[config.mk]
export PLATFORM = asap7
export DESIGN_NAME = hc4x_core_flat
export DESIGN_NICKNAME = d
export VERILOG_FILES = /design/src/rtl/hc4x_imem_if.sv /design/src/rtl/hc4x_core.sv /design/src/flat_wrapper.sv
export SDC_FILE = /design/constraint.sdc
export NUM_CORES = 2
export LEC_CHECK = 0
export BUFFER_PORTS_ARGS = -buffer_cell BUFx2_ASAP7_75t_R
export CAP_MARGIN = 20
export CORE_ASPECT_RATIO = 2
export CORE_MARGIN = 1
export CORE_UTILIZATION = 30
export CORNER = WC
export DETAILED_ROUTE_END_ITERATION = 10
export HOLD_SLACK_MARGIN = 12.0
export PLACE_DENSITY = 0.48
export SLEW_MARGIN = 20
export SYNTH_ARGS = -nofsm -noshare
export SYNTH_HDL_FRONTEND = slang
export SYNTH_SLANG_ARGS = --single-unit
[constraint.sdc]
# times in ps, capacitances in fF
create_clock -name clk -period 900 [get_ports clk]
set_input_delay 90 -clock clk [delete_from_list [all_inputs] [get_ports clk]]
set_output_delay 90 -clock clk [all_outputs]
set_load 2 [all_outputs]
[src/rtl/hc4x_imem_if.sv]
// Instruction-memory fetch channel between hc4x_core (master) and the program store (slave).
// The core holds imem_req while fetching; the store answers with imem_valid/imem_data.
interface hc4x_imem_if #(
    parameter int PC_W = 12
);
    logic            imem_req;
    logic [PC_W-1:0] imem_addr;
    logic [7:0]      imem_data;
    logic            imem_valid;

    modport master (output imem_req, output imem_addr, input imem_data, input imem_valid);
    modport slave  (input imem_req, input imem_addr, output imem_data, output imem_valid);
endinterface

[src/rtl/hc4x_core.sv]
// Parametrised HC4 stack-machine core: FETCH/EXEC/HALT sequencer, DEPTH-level operand stack,
// occupancy-tracked overflow/underflow flags and a 2^RAM_AW x DW data RAM with async read.
module hc4x_core #(
    parameter int DW     = 4,
    parameter int DEPTH  = 3,
    parameter int PC_W   = 12,
    parameter int RAM_AW = 8
) (
    input  logic             clk,
    input  logic             nReset,
    hc4x_imem_if.master      imem,
    output logic [PC_W-1:0]  pc_out,
    output logic [7:0]       instruction_out,
    output logic [DW-1:0]    a_out,
    output logic             halted,
    output logic             stack_ovf,
    output logic             stack_unf
);
    typedef enum logic [1:0] {S_FETCH = 2'd0, S_EXEC = 2'd1, S_HALT = 2'd2} state_e;

    localparam int OCC_W = $clog2(DEPTH + 1);
    localparam logic [OCC_W-1:0] OCC_MAX = OCC_W'(DEPTH);

    state_e            state_q;
    logic              req_q, halted_q;
    logic [PC_W-1:0]   pc_q, pc_d;
    logic [7:0]        instr_q;
    logic [DW-1:0]     stack_q [DEPTH];
    logic [DW-1:0]     stack_d [DEPTH];
    logic [OCC_W-1:0]  occ_q, occ_d;
    logic              c_q, c_d, z_q, z_d, ovf_q, ovf_d, unf_q, unf_d;

    logic [DW-1:0]     ram [2**RAM_AW];
    logic              ram_we;
    logic [RAM_AW-1:0] ram_waddr, ram_raddr, idx_addr;
    logic [DW-1:0]     ram_wdata, ram_rdata;

    logic [3:0]        opcode, n;
    logic [DW-1:0]     alu_res, push_val;
    logic              alu_wr, do_push, do_pop, jump, halt_d, need2, need3;
    logic [DEPTH*DW-1:0] stack_flat;

    assign opcode = instr_q[7:4];
    assign n      = instr_q[3:0];

    // Jump target is the stack read as one little-endian word: L0 in the low bits.
    for (genvar gi = 0; gi < DEPTH; gi++) begin : g_flat
        assign stack_flat[gi*DW +: DW] = stack_q[gi];
    end

    assign idx_addr  = RAM_AW'({stack_q[1], stack_q[0]});
    assign ram_raddr = (opcode == 4'h9) ? idx_addr : RAM_AW'(n);
    assign ram_rdata = ram[ram_raddr];

    always_comb begin
        pc_d      = pc_q + PC_W'(1);
        stack_d   = stack_q;
        occ_d     = occ_q;
        c_d       = c_q;
        z_d       = z_q;
        ovf_d     = ovf_q;
        unf_d     = unf_q;
        ram_we    = 1'b0;
        ram_waddr = RAM_AW'(n);
        ram_wdata = stack_q[0];
        alu_res   = '0;
        alu_wr    = 1'b0;
        push_val  = '0;
        do_push   = 1'b0;
        do_pop    = 1'b0;
        jump      = 1'b0;
        halt_d    = 1'b0;
        need2     = 1'b0;
        need3     = 1'b0;

        case (opcode)
            4'h1: begin {c_d, alu_res} = {1'b0, stack_q[0]} + {1'b0, stack_q[1]}; alu_wr = 1'b1; need2 = 1'b1; end
            4'h2: begin alu_res = stack_q[0] - stack_q[1]; c_d = (stack_q[0] >= stack_q[1]); alu_wr = 1'b1; need2 = 1'b1; end
            4'h3: begin alu_res = stack_q[0] & stack_q[1]; alu_wr = 1'b1; need2 = 1'b1; end
            4'h4: begin alu_res = stack_q[0] | stack_q[1]; alu_wr = 1'b1; need2 = 1'b1; end
            4'h5: begin alu_res = stack_q[0] ^ stack_q[1]; alu_wr = 1'b1; need2 = 1'b1; end
            4'h6: ram_we = 1'b1;
            4'h8: begin push_val = ram_rdata; do_push = 1'b1; end
            4'h9: begin alu_res = ram_rdata; alu_wr = 1'b1; need2 = 1'b1; end
            4'hA: begin push_val = DW'(n); do_push = 1'b1; end
            4'hB: begin
                if (n == 4'd0) begin
                    do_pop = 1'b1;
                end else if (n == 4'd1) begin
                    ram_we    = 1'b1;
                    ram_waddr = idx_addr;
                    ram_wdata = stack_q[2];
                    need3     = 1'b1;
                end
            end
            4'hC: jump = 1'b1;
            4'hD: jump = c_q;
            4'hE: jump = z_q;
            4'hF: halt_d = (n == 4'd1);
            default: ;
        endcase

        if (alu_wr) begin
            stack_d[0] = alu_res;
            z_d        = (alu_res == '0);
        end
        if (do_push) begin
            for (int i = DEPTH - 1; i > 0; i--) stack_d[i] = stack_q[i-1];
            stack_d[0] = push_val;
            z_d        = (push_val == '0);
            if (occ_q == OCC_MAX) ovf_d = 1'b1;
            else                  occ_d = occ_q + OCC_W'(1);
        end
        if (do_pop) begin
            for (int i = 0; i < DEPTH - 1; i++) stack_d[i] = stack_q[i+1];
            stack_d[DEPTH-1] = '0;
            if (occ_q == '0) unf_d = 1'b1;
            else             occ_d = occ_q - OCC_W'(1);
        end
        // Underflow is only reported; the operation still executes on whatever is in the stack.
        if ((need2 && occ_q < OCC_W'(2)) || (need3 && occ_q < OCC_W'(3))) unf_d = 1'b1;
        if (jump)   pc_d = stack_flat[PC_W-1:0];
        if (halt_d) pc_d = pc_q;
        if (state_q != S_EXEC) ram_we = 1'b0;
    end

    always_ff @(posedge clk or negedge nReset) begin
        if (!nReset) begin
            state_q  <= S_FETCH;
            req_q    <= 1'b1;
            halted_q <= 1'b0;
            pc_q     <= '0;
            instr_q  <= 8'hF0;
            stack_q  <= '{default: '0};
            occ_q    <= '0;
            c_q      <= 1'b0;
            z_q      <= 1'b0;
            ovf_q    <= 1'b0;
            unf_q    <= 1'b0;
        end else begin
            case (state_q)
                S_FETCH: begin
                    if (imem.imem_valid) begin
                        instr_q <= imem.imem_data;
                        state_q <= S_EXEC;
                        req_q   <= 1'b0;
                    end
                end
                S_EXEC: begin
                    pc_q    <= pc_d;
                    stack_q <= stack_d;
                    occ_q   <= occ_d;
                    c_q     <= c_d;
                    z_q     <= z_d;
                    ovf_q   <= ovf_d;
                    unf_q   <= unf_d;
                    if (halt_d) begin
                        state_q  <= S_HALT;
                        halted_q <= 1'b1;
                    end else begin
                        state_q <= S_FETCH;
                        req_q   <= 1'b1;
                    end
                end
                S_HALT: ;
                default: begin
                    state_q <= S_FETCH;
                    req_q   <= 1'b1;
                end
            endcase
        end
    end

    // RAM contents survive reset; the write enable is already dead once reset forces FETCH.
    always_ff @(posedge clk) begin
        if (ram_we) ram[ram_waddr] <= ram_wdata;
    end

    assign imem.imem_req  = req_q;
    assign imem.imem_addr = pc_q;
    assign pc_out          = pc_q;
    assign instruction_out = instr_q;
    assign a_out           = stack_q[0];
    assign halted          = halted_q;
    assign stack_ovf       = ovf_q;
    assign stack_unf       = unf_q;
endmodule

[src/flat_wrapper.sv]
// flat-port wrapper written by rule: the top's interface ports become plain ports
module hc4x_core_flat 
#(
    parameter int DW     = 4,
    parameter int DEPTH  = 3,
    parameter int PC_W   = 12,
    parameter int RAM_AW = 8
)
  (clk, nReset, pc_out, instruction_out, a_out, halted, stack_ovf, stack_unf, imem_imem_req, imem_imem_addr, imem_imem_data, imem_imem_valid);
  hc4x_imem_if #(.PC_W(PC_W)) imem_i ();
  input  logic clk;
  input  logic nReset;
  output logic [PC_W-1:0] pc_out;
  output logic [7:0] instruction_out;
  output logic [DW-1:0] a_out;
  output logic halted;
  output logic stack_ovf;
  output logic stack_unf;
  output wire logic [$bits(imem_i.imem_req)-1:0] imem_imem_req;
  output wire logic [$bits(imem_i.imem_addr)-1:0] imem_imem_addr;
  input wire logic [$bits(imem_i.imem_data)-1:0] imem_imem_data;
  input wire logic [$bits(imem_i.imem_valid)-1:0] imem_imem_valid;
  assign imem_imem_req = imem_i.imem_req;
  assign imem_imem_addr = imem_i.imem_addr;
  assign imem_i.imem_data = imem_imem_data;
  assign imem_i.imem_valid = imem_imem_valid;
  hc4x_core #(.DW(DW), .DEPTH(DEPTH), .PC_W(PC_W), .RAM_AW(RAM_AW)) u_core (.clk(clk), .nReset(nReset), .imem(imem_i), .pc_out(pc_out), .instruction_out(instruction_out), .a_out(a_out), .halted(halted), .stack_ovf(stack_ovf), .stack_unf(stack_unf));
endmodule
==> impl_metrics.tcl <==
set metrics [dict create \
    clock_skew_ps 18.5 \
    htree_levels 2 \
    synth_cell_types 43 \
    drive_above_1_share_pct 30.7 \
    rr_startpoint "u_core.instruction_out[5]" \
    cts_tree "built" \
    grt_use_m4_pct 2.08 \
    cp_max_fo 27 \
    timing.final.crit_share_pct 99.2 \
    core_um2 2520 \
    timing.reg2reg.setup_slack_ps 7 \
    ys_warn_count 1 \
    p_leak_uw 10.8 \
    peakVddDrop_uv 1950 \
    setup_violations 0 \
    finalHoldViolCount 0 \
    drv_cap 0 \
    synthTopCellsByArea "DFFHQNx1, OA21x2, NAND2x1" \
    post-synth-top-area-cell "DFFHQNx1" \
    clock_path_buffers 3 \
    viasPerCell 8.75 \
    grt.total_usage_pct 9.97 \
    min_period_ps 893 \
    numCtsBuffers 58 \
    grtUsagem2_pct 23.7 \
    grt.busiest_layer "M2" \
    ys.flop_type "DFFHQNx1" \
    m3_usage_pct 20.6 \
    drt_first_pass_iters 8 \
    critPathCapture "u_core.a_out[3]" \
    postPlaceCellArea_um2 776 \
    ant_nets 0 \
    crit_path_start "u_core.instruction_out[5]" \
    gp_congestion 0.604 \
    pin_count 51 \
    final_net_count 5774 \
    synth.avg_cell_area_um2 0.131 \
    ys_ff_latch 1066 \
    grt_max_degree 64 \
    antenna_cells 0 \
    die_w_um 37.6 \
    clkPwrFrac_pct 33.1 \
    crit_chain "AND2x2 > AO21x2 > BUFx6f > BUFx2 > AO21x1 > AO21x1 > OA211x2 > AO32x1 > OA211x2 > OA33x2 > OA211x2 > OA211x2 > AOI21x1" \
    portBuffers 50 \
    clk_pin_slew_ps 22 \
    power_density_nw_per_um2 3750 \
    tightest_slew_ps 248 \
    critical_path_cell_count 13 \
    cp-start-kind "flop" \
    power_switching_share_pct 32.7 \
    cp_data_arrival_time_ps 998 \
    p_switching_uw 993 \
    drv_slew 0 \
    area_growth_pct 6.81 \
    finalSetupTns_ps 0 \
    drt_wl_total_um 23800 \
    max_stage_delay_ps 114 \
    cpMostUsedCell "OA211x2" \
    dp_hpwl_um 15800 \
    crit_type "reg2reg" \
    end_kind "flop" \
    grt_overflow 0 \
    power_frac_seq_pct 38.4 \
    power.share.combinational_pct 28.5 \
    vias 56500 \
    r2r_end "u_core.a_out[3]" \
    rsz0062_at_grt "no" \
    cts_root_buf "BUFx16f" \
    finalInstanceArea_um2 810 \
    syn_inst 5790 \
    worst-path-buf-inv 2 \
    path_delay_family "compound AO/OA/AOI/OAI gates" \
    slowest_stage "DFFASRHQNx1" \
    avgRoutedWirePerCell_um 3.68 \
    fmax_mhz 1120 \
    yosysTopAreaCellShare_pct 39.4 \
    drt_iter0_drc 1433 \
    p_int_uw 2030 \
    max-slew-margin-rel_pct 22.5 \
    reg2regPathDepth 13 \
    synth_async_sr_flop_share_pct 3.94 \
    synth_area_um2 758 \
    clkSinkCount 1066 \
    final_common_cell "DFFHQNx1" \
    floorplan.die.height_um 73.1 \
    num_rows 263 \
    grt_pass1_vias 48400 \
    insertion_delay_ps 141 \
    initial_core_util_pct 30.1 \
    holdCritStartpoint "imem_imem_valid" \
    required_ps 1005 \
    final_cell_mix "DFFHQNx1, NAND2x1, OA21x2, AO21x1, AND3x1" \
    status "complete, no violations" \
    die_area_um2 2750 \
    hold_class "in2reg" \
    drc 0 \
    grt_pass1_wl_um 33100 \
    synth_seq_area_share_pct 41.5 \
]
logic make-up (layout without fill, tap and decap cells):
group	count (synthesis)	in the layout	synth area share, %
flip-flops	1066	1066	41.5
adder cells (fa/ha/maj)	7	7	0.169
other	1	42	0.00577
XOR/XNOR	4	4	0.0846
AO/OA/AOI/OAI	1982	1982	28.5
buffers and inverters	668	641	5.81
AND/OR/NAND/NOR	2062	2062	24.0
metrics by stage:
stage	hold WS [ps]	std cells	power [µW]	worst slack [ps]	utilization, %
floorplan	47.2	5831	1830	79.4	-
global placement	81.7	6330	2060	26.7	30.8
detailed placement	82.1	6333	2060	27.4	30.8
CTS	12.7	6458	3050	18.9	32.1
global route	12.8	6462	3110	0.383	32.2
finish	19.3	6462	3040	7.48	32.2
power by group through the flow:
stage,clock network [µW],registers [µW],logic [µW]
4_1_cts,1020,1170,864
3_3_place_gp,0,1200,855
5_1_grt,1050,1170,898
2_1_floorplan,0,1200,634
6_report,1010,1170,865
3_5_place_dp,0,1200,861
sequential cells by signal (all words and copies together) (netlist names):
| register | count |
|---|---|
| u_core.stack_unf | 1 |
| u_core.z_q | 1 |
| u_core.state_q | 2 |
| u_core.occ_q | 2 |
| u_core.imem.imem_addr | 12 |
| u_core.halted | 1 |
| u_core.a_out | 4 |
| u_core.ram | 1024 |
| u_core.stack_ovf | 1 |
| u_core.c_q | 1 |
| u_core.idx_addr | 4 |
| u_core.instruction_out | 8 |
| u_core.imem.imem_req | 1 |
| u_core.stack_flat | 4 |
what timing repair did:
action	in CTS	in global routing
hold endpoints to repair	20	1
setup endpoints to repair	0	1
hold buffers	19	1
setup buffers	0	1
resized for setup	0	2
Yosys cell counts (all sizes together), types with 17 or more instances:
library cell  instances
OA211               104
OA33                 86
OAI21                78
DFFHQN             1024
OR3                 153
OA21                865
AO221                39
AND4                 24
NAND2               908
AND3                468
AO33                 36
AND2                169
AOI211              106
AO21                566
OR5                  25
NOR2                280
DFFASRHQN            42
INV                 173
AOI21                19
OR4                  24
OA22                 17
AO32                 21
BUF                 495
worst register-to-register path, delay by kind of cell, from the launching register on:
| kind | cells | stage delay (ps) |
|---|---|---|
| simple gates | 1 | 70 |
| compound gates | 10 | 527 |
| buf+inv | 2 | 146 |
| flops | 1 | 114 |
metal layers:
layer | part of all wire [%] | routed length (µm)
M5 | 2.8 | 658
M6 | 0.017 | 4
M3 | 49 | 11700
M4 | 8.4 | 2000
M7 | 0.12 | 29
M2 | 40 | 9390
layout make-up:
class,count,area (µm²)
tie,42,1.84
fill,11200,1710
timing repair buffer,362,34.9
multi-input combinational,4055,400
tap,658,19.2
clock inverter,12,1.34
clock buffer,94,30.8
inverter,173,7.57
sequential,1066,315
worst min path at each step:
stage,end,cells after the start
floorplan,u_core.imem.imem_req,0
global placement,u_core.stack_ovf,1
detailed placement,u_core.stack_ovf,1
CTS,u_core.halted,4
global route,u_core.state_q[0],3
finish,u_core.state_q[0],3
Power figures use the tool's default switching activity.
